### src/rtl/facto_pkg.sv
// ============================================================================
// Module      : facto_pkg
// Description : Shared definitions for the FactoCore bus master: register map,
//               address windows and the host sequencer state encoding.
// Revision    : 1.0 - initial release
// ============================================================================
`default_nettype none

package facto_pkg;

    // FactoCore register window; every other bus address decodes to RAM
    localparam logic [15:0] FACTO_BASE   = 16'h7000;
    localparam logic [15:0] FACTO_LAST   = 16'h70FF;
    localparam logic [15:0] RAM_BASE     = 16'h0000;
    localparam logic [15:0] RAM_LAST     = 16'hFFFF;

    localparam logic [7:0]  OFF_OPSTART  = 8'h00;
    localparam logic [7:0]  OFF_OPCLEAR  = 8'h08;
    localparam logic [7:0]  OFF_INTREN   = 8'h18;
    localparam logic [7:0]  OFF_OPERAND  = 8'h20;
    localparam logic [7:0]  OFF_RESULT_H = 8'h28;
    localparam logic [7:0]  OFF_RESULT_L = 8'h30;

    localparam int unsigned TO_W = 16;

    typedef enum logic [3:0] {
        S_IDLE     = 4'd0,
        S_REQ_A    = 4'd1,
        S_WR_OPND  = 4'd2,
        S_WR_IEN   = 4'd3,
        S_WR_START = 4'd4,
        S_WAIT_IRQ = 4'd5,
        S_REQ_B    = 4'd6,
        S_RD_H     = 4'd7,
        S_CAP_H    = 4'd8,
        S_RD_L     = 4'd9,
        S_CAP_L    = 4'd10,
        S_WR_MH    = 4'd11,
        S_WR_ML    = 4'd12,
        S_WR_CLR   = 4'd13,
        S_FIN      = 4'd14
    } state_e;

    function automatic logic [15:0] facto_reg(input logic [7:0] off);
        return FACTO_BASE + {8'h00, off};
    endfunction

endpackage

`default_nettype wire

### src/rtl/facto_host_timeout.sv
// ============================================================================
// Module      : facto_host_timeout
// Description : Loadable down-counter; expired_o flags the last enabled cycle
//               of a loaded interval. A load value of zero never expires.
// Revision    : 1.0 - initial release
// ============================================================================
`default_nettype none

module facto_host_timeout #(
    parameter int unsigned WIDTH = 16
) (
    input  logic             clk_i,
    input  logic             reset_ni,
    input  logic             load_i,
    input  logic [WIDTH-1:0] value_i,
    input  logic             en_i,
    output logic             expired_o
);

    logic [WIDTH-1:0] count_q;
    logic [WIDTH-1:0] count_d;

    always_comb begin
        count_d = count_q;
        if (load_i) begin
            count_d = value_i;
        end else if (en_i && (count_q != '0)) begin
            count_d = count_q - 1'b1;
        end
    end

    always_ff @(posedge clk_i) begin
        if (!reset_ni) begin
            count_q <= '0;
        end else begin
            count_q <= count_d;
        end
    end

    assign expired_o = en_i && !load_i && (count_q == WIDTH'(1));

endmodule

`default_nettype wire

### src/rtl/facto_host.sv
// ============================================================================
// Module      : facto_host
// Description : Bus-master sequencer that programs FactoCore for one factorial
//               job, waits for its interrupt, and stores the result to RAM.
// Revision    : 1.0 - initial release
// ============================================================================
`default_nettype none

module facto_host
    import facto_pkg::*;
#(
    parameter int unsigned TIMEOUT = 4096
) (
    input  logic        clk,
    input  logic        reset_n,
    input  logic        cmd_valid,
    output logic        cmd_ready,
    input  logic [63:0] cmd_n,
    input  logic [15:0] cmd_dst,
    output logic        m_req,
    input  logic        m_grant,
    output logic        m_wr,
    output logic [15:0] m_addr,
    output logic [63:0] m_dout,
    input  logic [63:0] m_din,
    input  logic        interrupt,
    output logic        done,
    output logic        error,
    output logic [63:0] res_hi,
    output logic [63:0] res_lo
);

    localparam logic [TO_W-1:0] TO_LOAD = TO_W'(TIMEOUT);

    state_e      state_q, state_d;
    logic [63:0] n_q, n_d;
    logic [15:0] dst_q, dst_d;
    logic        err_q, err_d;
    logic [63:0] res_hi_q, res_hi_d;
    logic [63:0] res_lo_q, res_lo_d;
    logic        cmd_ready_q, cmd_ready_d;
    logic        done_q, done_d;
    logic        req_q, req_d;
    logic        wr_q, wr_d;
    logic [15:0] addr_q, addr_d;
    logic [63:0] dout_q, dout_d;
    logic        to_load, to_en, to_expired;

    assign to_en = (state_q == S_WAIT_IRQ);

    facto_host_timeout #(
        .WIDTH (TO_W)
    ) u_timeout (
        .clk_i     (clk),
        .reset_ni  (reset_n),
        .load_i    (to_load),
        .value_i   (TO_LOAD),
        .en_i      (to_en),
        .expired_o (to_expired)
    );

    always_comb begin
        state_d  = state_q;
        n_d      = n_q;
        dst_d    = dst_q;
        err_d    = err_q;
        res_hi_d = res_hi_q;
        res_lo_d = res_lo_q;
        to_load  = 1'b0;
        unique case (state_q)
            S_IDLE: begin
                if (cmd_valid) begin
                    state_d = S_REQ_A;
                    n_d     = cmd_n;
                    dst_d   = cmd_dst;
                    err_d   = 1'b0;
                end
            end
            S_REQ_A:    if (m_grant) state_d = S_WR_OPND;
            S_WR_OPND:  if (m_grant) state_d = S_WR_IEN;
            S_WR_IEN:   if (m_grant) state_d = S_WR_START;
            S_WR_START: begin
                if (m_grant) begin
                    state_d = S_WAIT_IRQ;
                    to_load = 1'b1;
                end
            end
            S_WAIT_IRQ: begin
                if (interrupt) begin
                    state_d = S_REQ_B;
                end else if (to_expired) begin
                    state_d = S_REQ_B;
                    err_d   = 1'b1;
                end
            end
            // An aborted job only needs the core cleared
            S_REQ_B:    if (m_grant) state_d = err_q ? S_WR_CLR : S_RD_H;
            S_RD_H:     if (m_grant) state_d = S_CAP_H;
            S_CAP_H: begin
                res_hi_d = m_din;
                state_d  = S_RD_L;
            end
            S_RD_L:     if (m_grant) state_d = S_CAP_L;
            S_CAP_L: begin
                res_lo_d = m_din;
                state_d  = S_WR_MH;
            end
            S_WR_MH:    if (m_grant) state_d = S_WR_ML;
            S_WR_ML:    if (m_grant) state_d = S_WR_CLR;
            S_WR_CLR:   if (m_grant) state_d = S_FIN;
            S_FIN:      state_d = S_IDLE;
            default:    state_d = S_IDLE;
        endcase
    end

    // Bus outputs are registered from the next state so they are valid for
    // the whole cycle the FSM spends in a state, and hold through stalls.
    always_comb begin
        cmd_ready_d = (state_d == S_IDLE);
        done_d      = (state_d == S_FIN);
        req_d       = 1'b0;
        wr_d        = 1'b0;
        addr_d      = '0;
        dout_d      = '0;
        unique case (state_d)
            S_REQ_A, S_REQ_B: req_d = 1'b1;
            S_WR_OPND: begin
                req_d = 1'b1; wr_d = 1'b1; addr_d = facto_reg(OFF_OPERAND); dout_d = n_d;
            end
            S_WR_IEN: begin
                req_d = 1'b1; wr_d = 1'b1; addr_d = facto_reg(OFF_INTREN); dout_d = 64'd1;
            end
            S_WR_START: begin
                req_d = 1'b1; wr_d = 1'b1; addr_d = facto_reg(OFF_OPSTART); dout_d = 64'd1;
            end
            S_RD_H, S_CAP_H: begin
                req_d = 1'b1; addr_d = facto_reg(OFF_RESULT_H);
            end
            S_RD_L, S_CAP_L: begin
                req_d = 1'b1; addr_d = facto_reg(OFF_RESULT_L);
            end
            S_WR_MH: begin
                req_d = 1'b1; wr_d = 1'b1; addr_d = dst_d; dout_d = res_hi_d;
            end
            S_WR_ML: begin
                req_d = 1'b1; wr_d = 1'b1; addr_d = dst_d + 16'd8; dout_d = res_lo_d;
            end
            S_WR_CLR: begin
                req_d = 1'b1; wr_d = 1'b1; addr_d = facto_reg(OFF_OPCLEAR); dout_d = 64'd1;
            end
            default: ;
        endcase
    end

    always_ff @(posedge clk) begin
        if (!reset_n) begin
            state_q     <= S_IDLE;
            n_q         <= '0;
            dst_q       <= '0;
            err_q       <= 1'b0;
            res_hi_q    <= '0;
            res_lo_q    <= '0;
            cmd_ready_q <= 1'b1;
            done_q      <= 1'b0;
            req_q       <= 1'b0;
            wr_q        <= 1'b0;
            addr_q      <= '0;
            dout_q      <= '0;
        end else begin
            state_q     <= state_d;
            n_q         <= n_d;
            dst_q       <= dst_d;
            err_q       <= err_d;
            res_hi_q    <= res_hi_d;
            res_lo_q    <= res_lo_d;
            cmd_ready_q <= cmd_ready_d;
            done_q      <= done_d;
            req_q       <= req_d;
            wr_q        <= wr_d;
            addr_q      <= addr_d;
            dout_q      <= dout_d;
        end
    end

    assign cmd_ready = cmd_ready_q;
    assign done      = done_q;
    assign error     = err_q;
    assign res_hi    = res_hi_q;
    assign res_lo    = res_lo_q;
    assign m_req     = req_q;
    assign m_wr      = wr_q;
    assign m_addr    = addr_q;
    assign m_dout    = dout_q;

endmodule

`default_nettype wire

### config.mk
export PLATFORM = asap7
export DESIGN_NAME = facto_host
export DESIGN_NICKNAME = d
export VERILOG_FILES = /design/src/rtl/facto_pkg.sv /design/src/rtl/facto_host_timeout.sv /design/src/rtl/facto_host.sv
export SDC_FILE = /design/constraint.sdc
export NUM_CORES = 1
export LEC_CHECK = 0
export BUFFER_PORTS_ARGS = -buffer_cell BUFx2_ASAP7_75t_R
export CORE_MARGIN = 0.75
export CORE_UTILIZATION = 25
export CORNER = TC
export DETAILED_ROUTE_END_ITERATION = 16
export GPL_ROUTABILITY_DRIVEN = 0
export HOLD_SLACK_MARGIN = 5.0
export MAX_ROUTING_LAYER = M5
export PLACE_DENSITY = 0.55
export SYNTH_ARGS = -nofsm -noshare
export SYNTH_HDL_FRONTEND = slang
export SYNTH_HIERARCHICAL = 1
export SYNTH_MINIMUM_KEEP_SIZE = 0
export SYNTH_SLANG_ARGS = --single-unit
### constraint.sdc
# times in ps, capacitances in fF
create_clock -name clk -period 614 [get_ports clk]
set_input_delay 122.8 -clock clk [delete_from_list [all_inputs] [get_ports clk]]
set_output_delay 122.8 -clock clk [all_outputs]
set_load 3 [all_outputs]
# Yosys cells after proc, flatten, opt, wreduce, memory -nomap -nowiden
# Index checks and enable logic that the tools add are counted.
# totals
latchBits	0
romBits	0
input_bits	149
ff_bits	313
word_cells	96
output_inout_bits	213
ram_bits	0
n_memories	0
# op_classes
mux	33
shift	0
order_cmp	0
bitwise_logic	1
n_eq_ne	30
div_mod_pow	0
reduce_logical	16
n_addsub	2
mul	0
# op_table
op	n
2-to-1 mux 64 bit	4
one-hot mux 64 bit (4 select lines)	1
one-hot mux 16 bit (8 select lines)	1
2-to-1 mux 4 bit	14
one-hot mux 4 bit (14 select lines)	1
== test 4 bit (second input constant)	13
2-to-1 mux 16 bit	2
== test 4 x 3 -> 1 bit (second input constant)	7
2-to-1 mux 13 bit	2
adder 16 x 4 -> 16 bit (second input constant)	1
== test 16 x 1 -> 1 bit (second input constant)	1
== test 4 x 2 -> 1 bit (second input constant)	4
nonzero test 16 bit	1
subtractor 16 x 1 -> 16 bit (second input constant)	1
OR reduction 12 bit	1
== test 4 x 1 -> 1 bit (second input constant)	2
zero test 4 bit	2
2-to-1 mux 1 bit	7
inequality test 2 bit (second input constant)	3
OR reduction 2 bit	3
OR reduction 6 bit	1
AND reduction 4 bit	1
nonzero test 2 bit	2
logical AND 1 bit	3
other kinds (4)	4

# Longest topological paths before layout
# Gate-level depths: netlist of the first run.
# depth
ltp_word	11
depth_mapped	17
ltp_nobuf	13

# Hierarchy
# Netlist of the first run, hierarchy kept.
# by_module_without_submodules
mod	area_each_um2	cells_each	seq_area_each_um2	instances
facto_host	196.363	1560	86.605	1
facto_host_timeout	15.674	120	4.666	1

# Worst setup path before layout of the first run
# Ideal clock, no wire load.
# synth_timing
path_kind	input port to flip-flop
startpoint	input port m_grant
endpoint	register addr_q[13] (netlist: m_addr[13])
required_ps	607.2
setup_ps	6.8
cell_stages	14
path_slack_ps	68.7
path_buffers	3
arrival_ps	538.6
cell_sequence	BUFx2 > AND5x1 > INVx1 > AND2x2 > AND4x1 > AND4x1 > OR4x1 > AO32x1 > BUFx2 > OA211x2 > AO21x1 > AO21x1 > BUFx6f > OA211x2
# synth_between
elab_chain_cells	11
elab_cells_between_ends	31
classes_between	10 x eq/ne; 16 x mux; 5 x reduce/logical
# synth_lines
item	line_no	source
start: declaration	facto_host.sv:21	input logic m_grant,
2-to-1 mux 1 bit *	facto_host.sv:83	if (m_grant) begin
2-to-1 mux 1 bit *	facto_host.sv:70	unique case (state_q)
net to_load	facto_host.sv:47	logic to_load, to_en, to_expired;
zero test 1 bit *	facto_host_timeout.sv:40	assign expired_o = en_i && !load_i && (count_q == WIDTH'(1));
logical AND 1 bit * (2 in a row)	facto_host_timeout.sv:40	
net to_expired	facto_host.sv:47	
2-to-1 mux 4 bit *	facto_host.sv:91	end else if (to_expired) begin
2-to-1 mux 4 bit *	facto_host.sv:89	if (interrupt) begin
one-hot mux 4 bit (14 select lines) *	facto_host.sv:70	
== test 4 bit or == test 4 x 3 -> 1 bit (tied branches)	facto_host.sv:125	unique case (state_d)
OR reduction 2 bit	n/a	
one-hot mux 16 bit (8 select lines) *	facto_host.sv:125	
end signal: assignment	facto_host.sv:180	addr_q <= addr_d;
end: declaration	facto_host.sv:45	logic [15:0] addr_q, addr_d;
# Mark *: on every way through the listed nets, which the timed path passes. The rest lies on a longest branch.
# A chain may end at the register's enable or synchronous reset.

# Worst setup path after layout of the first run
# layout_timing
startpoint	register state_q[0]
endpoint	register dout_q[27] (netlist: m_dout[27])
# layout_between
elab_chain_cells	11
elab_cells_between_ends	43
classes_between	19 x eq/ne; 19 x mux; 5 x reduce/logical
# layout_lines
item	line_no	source
start: declaration	facto_host.sv:35	state_e state_q, state_d;
start signal: assignment	facto_host.sv:170	state_q <= state_d;
== test 4 x 3 -> 1 bit	facto_host.sv:70	
2-to-1 mux 1 bit	facto_host.sv:70	
zero test 1 bit	facto_host_timeout.sv:40	
logical AND 1 bit * (2 in a row)	facto_host_timeout.sv:40	
net to_expired	facto_host.sv:47	
2-to-1 mux 4 bit *	facto_host.sv:91	
2-to-1 mux 4 bit *	facto_host.sv:89	
one-hot mux 4 bit (14 select lines) *	facto_host.sv:70	
== test 4 bit (tied with other cells)	facto_host.sv:125	
OR reduction 3 bit (no source line)	n/a	
one-hot mux 64 bit (4 select lines) *	facto_host.sv:125	
end signal: assignment	facto_host.sv:181	dout_q <= dout_d;
end: declaration	facto_host.sv:46	logic [63:0] dout_q, dout_d;
# Marked as above.

==> flow_summary.json, run 1 <==
{
  "critical_path_arrival_ps": 646,
  "max_freq_ghz": 1.777,
  "h-tree-depth": 1,
  "die_w_um": 30.62,
  "worst_setup_path_start_kind": "flip-flop",
  "fin_util": 0.2946,
  "yosys_warnings": 33,
  "crit_path_max_fanout": 39,
  "ys_top_cells_by_count": "DFFHQNx1 (313), INVx1 (232), AO21x1 (159), AND2x2 (157), NOR2x1 (148)",
  "crit_top_cell": "AND4x1",
  "antenna_cells": 0,
  "ys_seq_area_frac": 0.4304,
  "drt_iter0_drc": 443,
  "die-area_sq_um": 937.7,
  "post_drt_via_cell_ratio": 7.182,
  "ios": 362,
  "drt_wl_total_mm": 6.018,
  "m3_usage": 0.1433,
  "crit_buf_inv": 1,
  "dp_hpwl_mm": 4.251,
  "critPathKind": "reg -> reg",
  "post_cts_resized": 0,
  "grt_pass1_wl_mm": 8.723,
  "area_growth_pct": 16.83,
  "first_pass_iters": 5,
  "status": "finished clean",
  "tightest_slew_ps": 187.6,
  "maxCapViolations": 0,
  "start_util": 0.2522,
  "portBuffers": 361,
  "multi_input_area_sq_um": 99.03,
  "synth_flop_cell": "DFFHQNx1",
  "wl_per_cell_um": 2.668,
  "chipHeight_um": 30.62,
  "cts_sinks": 313,
  "grt_start_max_net_pins": 81,
  "path_cells": "INVx2 -> AND4x1 -> AND2x2 -> AND4x1 -> AND4x1 -> NOR2x1 -> AND3x1 -> OA33x2 -> AND4x2 -> AND2x4 -> OA211x2 -> OA21x2",
  "seqCellArea_sq_um": 91.27,
  "via_count": 16200,
  "crit_family": "simple AND/OR/NAND/NOR gates",
  "drive_gt1_frac": 0.4316,
  "first_global_vias": 15090,
  "vdd_ir_drop_max_mv": 2.703,
  "slew_headroom": 0.4136,
  "insertion_delay_ps": 97,
  "core_region_area_sq_um": 840.9,
  "final_hold_viol_count": 0,
  "tns_ps": 0,
  "p_per_area_mw_per_mm2": 5166,
  "synth_top_area_cell": "DFFHQNx1",
  "fillers": 3897,
  "holdBufCountCts": 0,
  "synthTopCellsByArea": "DFFHQNx1 (43%), OA211x2 (7.9%), AO21x1 (6.6%), AND2x2 (6.5%), NOR2x1 (6.1%)",
  "syn_area_per_cell_sq_um": 0.1262,
  "clk_pin_slew_ps": 16,
  "grt-ovfl-total": 0,
  "wl_m4_um": 529,
  "async_reset_ff_frac": 0,
  "ant_nets": 0,
  "holdCritPathClass": "in -> reg",
  "drc": 0,
  "slowest_stage": "DFFHQNx1",
  "ys_ff_latch": 313,
  "use_m2": 0.1683,
  "tritoncts": "done",
  "cts_setup_buffers": 0,
  "wirelength_m2_mm": 2.406,
  "finalMaxSlewViolations": 0,
  "critical-path-max-stage-delay_ps": 85,
  "fin_crit_sh": 0.9165,
  "required_ps": 697,
  "yosysUniqueCellTypes": 47,
  "p_leak_nw": 253.1,
  "hold_slack_ps": 59.23,
  "clockBufferDepth": 3,
  "syn_area_sq_um": 212.0,
  "synth_top_area_share": 0.4304,
  "clock_skew_ps": 12.29,
  "endpoint_kind": "flip-flop",
  "dr_wl_m3_mm": 2.726,
  "p_total_mw": 1.280,
  "setup_viol": 0,
  "cts_buffers": 20,
  "synthCells": 1680,
  "grt_usage": 0.09631,
  "rsz0062_at_grt": "false",
  "grt_use_m4": 0.02338,
  "period_needed_ps": 562.7,
  "rows": 107,
  "root_buffer": "BUFx8",
  "fin_nets": 2124,
  "synth_most_common_cell": "DFFHQNx1",
  "grt_busiest_layer": "M2"
}
state kept, by name, summed over array words and instances, names as in the netlist, 4 cells and up:
register           flops
dst_q                 16
m_addr                16
m_dout                64
n_q                   64
res_hi                64
res_lo                64
state_q                4
u_timeout/count_q     16
worst reg2reg max path: stages, from the launching register on:
cell      delay (ps)
DFFHQNx1          85
INVx2             37
AND4x1            41
AND2x2            33
AND4x1            33
AND4x1            41
NOR2x1            19
AND3x1            20
OA33x2            46
AND4x2            33
AND2x4            44
OA211x2           94
OA21x2            25
routing by layer:
metal  part of all wire  vias to the layer above
M5                0.059                        0
M4                0.088                      282
M2                 0.40                     8779
M3                 0.45                      941
M6                    0                        0
M1                    -                     6200
M7                    0                        -
final timing paths:
check,cells after the start,endpoint,from,slack (ps)
worst max register to register,12,m_dout[27]$_SDFF_PN0_,state_q[0]$_SDFF_PN0_,51
worst min-delay path,2,dst_q[1]$_SDFF_PN0_,cmd_dst[1],59
worst min register to register,2,u_timeout/count_q[10]$_SDFFE_PN0P_,u_timeout/count_q[10]$_SDFFE_PN0P_,67
worst max-delay path,12,m_dout[27]$_SDFF_PN0_,state_q[0]$_SDFF_PN0_,51
cells by family after synthesis:
group,count (synthesis),synth area share
xor gates and xnor gates,10,0.007633
DFF,313,0.4304
other,2,0.0004126
and+or+nand+nor,481,0.2070
AOI/OAI and AO/OA,503,0.2524
buffers and inverters,371,0.1021
layout make-up:
class                      count  area share
multi-input combinational    994      0.3997
clock buffer                  31     0.03166
clock inverter                 4    0.002707
tie                           17    0.003002
timing repair buffer         395      0.1215
inverter                     234     0.04143
tap                          268     0.03155
sequential                   313      0.3684
power by group:
group	internal (mW)	total, mW	leakage [nW]	switching, mW
combinational	0.0622	0.146	172	0.0833
clock	0.270	0.500	12.7	0.231
sequential	0.626	0.634	68.9	0.00713
cell usage in the layout (no fill, tap or decap), types with 6 or more instances in the layout:
cell type,count
AND2x2,157
AND3x1,33
AND4x1,13
AND5x1,6
AO21x1,159
AO32x1,78
AOI21x1,9
BUFx10,6
BUFx16f,17
BUFx2,362
BUFx3,23
BUFx6f,9
DFFHQNx1,313
INVx1,232
NAND2x1,84
NOR2x1,148
OA211x2,144
OA21x2,89
OAI21x1,6
OR2x2,8
OR3x1,9
OR4x1,6
TIELOx1,16
XNOR2x2,6
through the flow:
step / setup WS [ps] / cells / instance area [sq um]
6_report: 51.29 / 2256 / 247.7
5_1_grt: 29.23 / 2256 / 247.7
4_1_cts: 54.51 / 2256 / 247.7
3_5_place_dp: 32.00 / 2221 / 239.2
3_3_place_gp: 35.64 / 2221 / 239.2
2_1_floorplan: 68.65 / 1695 / 212.7
Power figures use the tool's default switching activity.
==> inputs of run 2 (changes only) <==
--- a/config.mk
+++ b/config.mk
@@ -7,2 +7,3 @@
 export LEC_CHECK = 0
+export ABC_AREA = 1
 export BUFFER_PORTS_ARGS = -buffer_cell BUFx2_ASAP7_75t_R
@@ -15,7 +16,5 @@
 export MAX_ROUTING_LAYER = M5
-export PLACE_DENSITY = 0.55
+export PLACE_DENSITY = 0.54
 export SYNTH_ARGS = -nofsm -noshare
 export SYNTH_HDL_FRONTEND = slang
-export SYNTH_HIERARCHICAL = 1
-export SYNTH_MINIMUM_KEEP_SIZE = 0
 export SYNTH_SLANG_ARGS = --single-unit
--- a/constraint.sdc
+++ b/constraint.sdc
@@ -4,2 +4,2 @@
 set_output_delay 122.8 -clock clk [all_outputs]
-set_load 3 [all_outputs]
+set_load 0.5 [all_outputs]
==> run 2 against run 1 <==
Effect of this change: wire length down 0.28%; non-clock buffer count is 8 lower; global-route usage shrank 0.27 points; worst hold slack gained 5.4 ps; die area up 4.3%; sequential power rose by 4.3%; register-to-register slack improved by 48 ps; combinational power grew 86%; clock power hardly changed; critical endpoint is now m_dout[35]$_SDFF_PN0_; largest power group unchanged.
==> flow_summary.json, run 2 <==
{
  "status": "finished clean",
  "final_cell_count_no_fill": 2424,
  "crit_family": "simple AND/OR/NAND/NOR gates",
  "vdd_ir_drop_max_mv": 1.846,
  "setup_viol": 0,
  "first_pass_iters": 4,
  "wirelength_m2_mm": 2.635,
  "tritoncts": "done",
  "rsz0062_at_grt": "false",
  "drive_gt1_frac": 0.2924,
  "place_inst": 2388,
  "grt_start_max_net_pins": 64,
  "required_ps": 687,
  "crit_path_max_fanout": 60,
  "min_path_cells": 2,
  "fillers": 4113,
  "grt_pass1_wl_mm": 8.747,
  "ant_nets": 0,
  "synth_xor_area_frac": 0.004341,
  "clock_skew_ps": 7.941,
  "via_count": 15720,
  "ys_ff_latch": 313,
  "insertion_delay_ps": 93,
  "reg2reg_slack_ps": 99,
  "wl_per_cell_um": 2.476,
  "design_area_sq_um": 258.6,
  "die-area_sq_um": 978.2,
  "final_hold_viol_count": 0,
  "grt_usage": 0.09362,
  "synthTopCellsByArea": "DFFHQNx1 (41%), NOR2x1 (15%), AOI21x1 (7.7%), AO21x1 (5.7%), NAND2x1 (5.4%)",
  "critical-path-max-stage-delay_ps": 81,
  "drt_iter0_drc": 204,
  "yosys.area_share.simple": 0.2865,
  "synth_most_common_cell": "NOR2x1",
  "tightest_slew_ps": 187.4,
  "core_region_area_sq_um": 883.7,
  "cts_sinks": 313,
  "placed_area_sq_um": 249.8,
  "yosys_warnings": 1,
  "root_buffer": "BUFx8",
  "synth_flop_cell": "DFFHQNx1",
  "holdBufCountCts": 0,
  "syn_area_per_cell_sq_um": 0.1205,
  "critPathKind": "reg -> reg",
  "clockBufferDepth": 3,
  "worstReg2RegStart": "state_q[3]$_SDFF_PN0_",
  "portBuffers": 361,
  "hold_end": "dst_q[2]$_SDFF_PN0_",
  "period_needed_ps": 514.9,
  "yosysUniqueCellTypes": 31,
  "crit_buf_inv": 1,
  "h-tree-depth": 1,
  "clk_pin_slew_ps": 15,
  "synth_top_area_cell": "DFFHQNx1",
  "start_util": 0.2508,
  "wl_m4_um": 410,
  "synthCells": 1840,
  "cts_setup_buffers": 0,
  "post_cts_resized": 0,
  "synth_comb_area_leader": "simple AND/OR/NAND/NOR gates",
  "chipHeight_um": 31.28,
  "synth_nets": 1989,
  "hp-start": "cmd_dst[2]",
  "rr_worst_depth": 9,
  "synth_top_area_share": 0.4118,
  "p_leak_nw": 246.6,
  "antenna_cells": 0,
  "slew_headroom": 0.4144,
  "dp_hpwl_mm": 4.360,
  "async_reset_ff_frac": 0,
  "worst_setup_path_start_kind": "flip-flop",
  "dr_wl_m3_mm": 2.672,
  "r2r_end": "m_dout[35]$_SDFF_PN0_",
  "path_cells": "NAND2x1 -> NOR2x2 -> NAND2x1 -> BUFx10 -> NOR2x1 -> AO21x1 -> NOR2x1 -> AOI21x1 -> AOI21x1",
  "drc": 0,
  "first_global_vias": 14960,
  "synth_adder_area_share": 0,
  "crit_cells": 9,
  "drt_wl_total_mm": 6.001,
  "fin_nets": 2284,
  "rows": 110,
  "critical_path_arrival_ps": 587,
  "endpoint_kind": "flip-flop",
  "syn_area_sq_um": 221.7,
  "final_cell_mix": "NOR2x1 (379), BUFx2 (366), DFFHQNx1 (313)",
  "die_w_um": 31.28,
  "maxCapViolations": 0,
  "tns_ps": 0,
  "ios": 362,
  "mostFrequentLayoutCell": "NOR2x1",
  "ys_seq_area_frac": 0.4118,
  "holdCritPathClass": "in -> reg",
  "post_drt_via_cell_ratio": 6.486,
  "hold_slack_ps": 64.63,
  "p_per_area_mw_per_mm2": 5541,
  "slowest_stage": "DFFHQNx1",
  "fin_crit_sh": 0.8386,
  "finalMaxSlewViolations": 0,
  "cts_buffers": 21,
  "grt-ovfl-total": 0,
  "area_growth_pct": 16.65,
  "synth-compound-area-share": 0.2028,
  "max_freq_ghz": 1.942,
  "ys_top_cells_by_count": "NOR2x1 (379), DFFHQNx1 (313), INVx1 (263), AOI21x1 (147), AO21x1 (145)"
}
-- run 2: cell families (layout without fill, tap and decap cells) --
kind of cell              Yosys count  in the layout
xor gates and xnor gates            6              6
and+or+nand+nor                   710            710
buffers and inverters             381            689
AOI/OAI and AO/OA                 430            430
DFF                               313            313
-- run 2: power breakdown --
group          leakage, nW  internal (mW)  switching, mW  total (mW)
Combinational          165         0.0917          0.180       0.272
Sequential            69.1          0.649         0.0120       0.661
Clock                 12.6          0.267          0.233       0.500
-- run 2: worst max path at each step --
stage | startpoint | end | slack [ps]
finish | state_q[3]$_SDFF_PN0_ | m_dout[35]$_SDFF_PN0_ | 99
global route | state_q[3]$_SDFF_PN0_ | m_dout[37]$_SDFF_PN0_ | 68
CTS | state_q[3]$_SDFF_PN0_ | m_addr[14]$_SDFF_PN0_ | 101
detailed placement | state_q[3]$_SDFF_PN0_ | m_addr[14]$_SDFF_PN0_ | 108
global placement | state_q[3]$_SDFF_PN0_ | m_addr[14]$_SDFF_PN0_ | 120
floorplan | m_grant | m_dout[10]$_SDFF_PN0_ | 191
-- run 2: worst register-to-register path: cells and delay by family, from the launching register on --
kind	cells	stage delay (ps)
simple gates	5	296
flops	1	81
compound gates	3	65
buf+inv	1	54
-- run 2: metal layers --
metal  up-vias  GRT usage  share of wire
M1        6277          -              -
M2        8451     0.1785           0.44
M3         762     0.1382           0.45
M4         231    0.01609          0.068
M5           0    0.01852          0.047
M6           0          -              0
M7           -          -              0
-- run 2: stage by stage --
step / utilization / worst slack (ps) / total power [mW]
CTS: 0.2926 / 101.1 / 1.446
global placement: 0.2827 / 119.7 / 0.9540
global route: 0.2926 / 68.04 / 1.478
detailed placement: 0.2827 / 108.4 / 0.9553
floorplan: - / 191.3 / 0.9051
finish: 0.2926 / 99.12 / 1.433
-- run 2: layout make-up --
cell class / count / area, sq um / share of cell area
Multi-Input combinational cell: 1146 / 109.4 / 0.4231
Sequential cell: 313 / 91.27 / 0.3530
Timing Repair Buffer: 387 / 29.35 / 0.1135
Inverter: 266 / 11.74 / 0.04539
Tap cell: 276 / 8.048 / 0.03113
Clock buffer: 31 / 7.742 / 0.02994
Clock inverter: 5 / 1.006 / 0.003891
==> inputs of run 3 (changes only) <==
Clock period 614 ps to 485 ps, I/O delays scaled along.
==> run 3 against run 2 <==
Effect of this change: sequential share of layout area fell by 0.40 points; worst setup slack got worse by 59 ps; die area did not move; via count rose by 1.6%; largest power group unchanged.
==> flow_summary.json, run 3 (synthesis gave the netlist of run 2 again) <==
{
  "status": "finished clean",
  "p_int_mw": 1.294,
  "slew_headroom": 0.2383,
  "power.switching_mw": 0.5433,
  "hp-start": "cmd_dst[2]",
  "worst_setup_path_start_kind": "flip-flop",
  "dr_wl_m3_mm": 2.740,
  "drt_wl_total_mm": 5.971,
  "holdCritPathClass": "in -> reg",
  "power_frac_seq": 0.455,
  "p_sw_frac": 0.2957,
  "wl_m4_um": 465,
  "p_per_area_mw_per_mm2": 7024,
  "tns_ps": 0,
  "reg2reg_slack_ps": 40,
  "holdBufCountCts": 0,
  "grt_start_max_net_pins": 71,
  "r2r_end": "m_dout[22]$_SDFF_PN0_",
  "critical_path_arrival_ps": 520,
  "final_cell_mix": "NOR2x1 (379), BUFx2 (363), DFFHQNx1 (313)",
  "max_freq_ghz": 2.246,
  "drive_gt1_frac": 0.2995,
  "die_w_um": 31.28,
  "wirelength_m2_mm": 2.565,
  "rows": 110,
  "clk_pin_slew_ps": 16,
  "fin_nets": 2305,
  "vdd_ir_drop_max_mv": 2.430,
  "area_growth_pct": 17.99,
  "root_buffer": "BUFx8",
  "tritoncts": "done",
  "start_util": 0.2508,
  "min_path_cells": 2,
  "maxCapViolations": 0,
  "critPathKind": "reg -> reg",
  "hold_slack_ps": 36.77,
  "tightest_slew_ps": 243.7,
  "setup_viol": 0,
  "die-area_sq_um": 978.2,
  "final_hold_viol_count": 0,
  "grt_usage": 0.09308,
  "clockPowerShare": 0.350,
  "crit_path_max_fanout": 12,
  "fillers": 4126,
  "chipHeight_um": 31.28,
  "fin_crit_sh": 0.9180,
  "cts_buffers": 21,
  "core_region_area_sq_um": 883.7,
  "period_needed_ps": 445.2,
  "drc": 0,
  "antenna_cells": 0,
  "dp_hpwl_mm": 4.554,
  "finalMaxSlewViolations": 0,
  "grt-ovfl-total": 0,
  "rr_worst_depth": 14,
  "endpoint_kind": "flip-flop",
  "required_ps": 560,
  "rsz0062_at_grt": "false",
  "hold_end": "dst_q[2]$_SDFF_PN0_",
  "clock_skew_ps": 9.278,
  "p_leak_nw": 253.1,
  "worstReg2RegStart": "state_q[2]$_SDFF_PN0_",
  "h-tree-depth": 1,
  "drt_iter0_drc": 155,
  "ant_nets": 0,
  "clockBufferDepth": 3,
  "insertion_delay_ps": 94,
  "first_pass_iters": 4,
  "first_global_vias": 15060,
  "wl_per_cell_um": 2.441,
  "cts_setup_buffers": 0,
  "via_count": 15980,
  "mostFrequentLayoutCell": "NOR2x1",
  "post_cts_resized": 0,
  "combPwrFrac": 0.195,
  "cts_sinks": 313,
  "ios": 362,
  "portBuffers": 361,
  "grt_pass1_wl_mm": 8.745,
  "post_drt_via_cell_ratio": 6.533
}
==> run 3: area by class of cell <==
cell class / count / area [sq um] / area share
Clock buffer: 28 / 7.757 / 0.02966
Timing Repair Buffer: 408 / 32.00 / 0.1224
Sequential cell: 313 / 91.27 / 0.3490
Tap cell: 276 / 8.048 / 0.03077
Clock inverter: 9 / 1.312 / 0.005017
Multi-Input combinational cell: 1146 / 109.4 / 0.4183
Inverter: 266 / 11.74 / 0.04488
==> run 3: power groups by stage <==
stage / sequential [mW] / clock, mW / combinational [mW]
finish: 0.835 / 0.644 / 0.358
global route: 0.835 / 0.679 / 0.379
CTS: 0.836 / 0.655 / 0.361
detailed placement: 0.861 / 0 / 0.360
global placement: 0.861 / 0 / 0.358
floorplan: 0.858 / 0 / 0.288
==> run 3: worst max path at each step <==
stage                                startpoint                    end  slack, ps  depth (start not counted)
after floorplan                         m_grant  m_dout[10]$_SDFF_PN0_         88                         14
after global placement                  m_grant  m_dout[19]$_SDFF_PN0_         40                         14
after detailed placement                m_grant  m_dout[22]$_SDFF_PN0_         39                         14
after CTS                 state_q[2]$_SDFF_PN0_  m_dout[22]$_SDFF_PN0_         41                         14
after global routing      state_q[3]$_SDFF_PN0_  m_dout[52]$_SDFF_PN0_         15                          9
final                     state_q[2]$_SDFF_PN0_  m_dout[22]$_SDFF_PN0_         40                         14
==> run 3: routing by layer <==
metal,up-vias,part of all wire,GRT usage
M7,-,0,-
M6,0,0,-
M5,0,0.033,0.01420
M4,215,0.078,0.01747
M3,823,0.46,0.1420
M2,8622,0.43,0.1743
M1,6320,-,-
==> run 3: critical path, stage by stage (launching register included) <==
cell	delay [ps]
DFFHQNx1	73
INVx2	29
NAND2x2	32
NOR2x2	23
NAND2x2	19
NOR2x1	18
AOI21x1	19
INVx1	13
AOI21x1	33
AOI21x1	31
NAND2x1	25
NAND2x1	19
BUFx6f	26
BUFx6f	32
AOI21x1	17
==> run 3: metrics by stage <==
stage | worst slack [ps] | total power [mW] | cells | util | cell area (sq um)
floorplan | 88.11 | 1.146 | 1840 | - | 221.7
global placement | 40.37 | 1.219 | 2409 | 0.2857 | 252.5
detailed placement | 39.19 | 1.221 | 2409 | 0.2857 | 252.5
CTS | 40.68 | 1.853 | 2446 | 0.2960 | 261.5
global route | 14.51 | 1.894 | 2446 | 0.2960 | 261.5
finish | 39.79 | 1.837 | 2446 | 0.2960 | 261.5
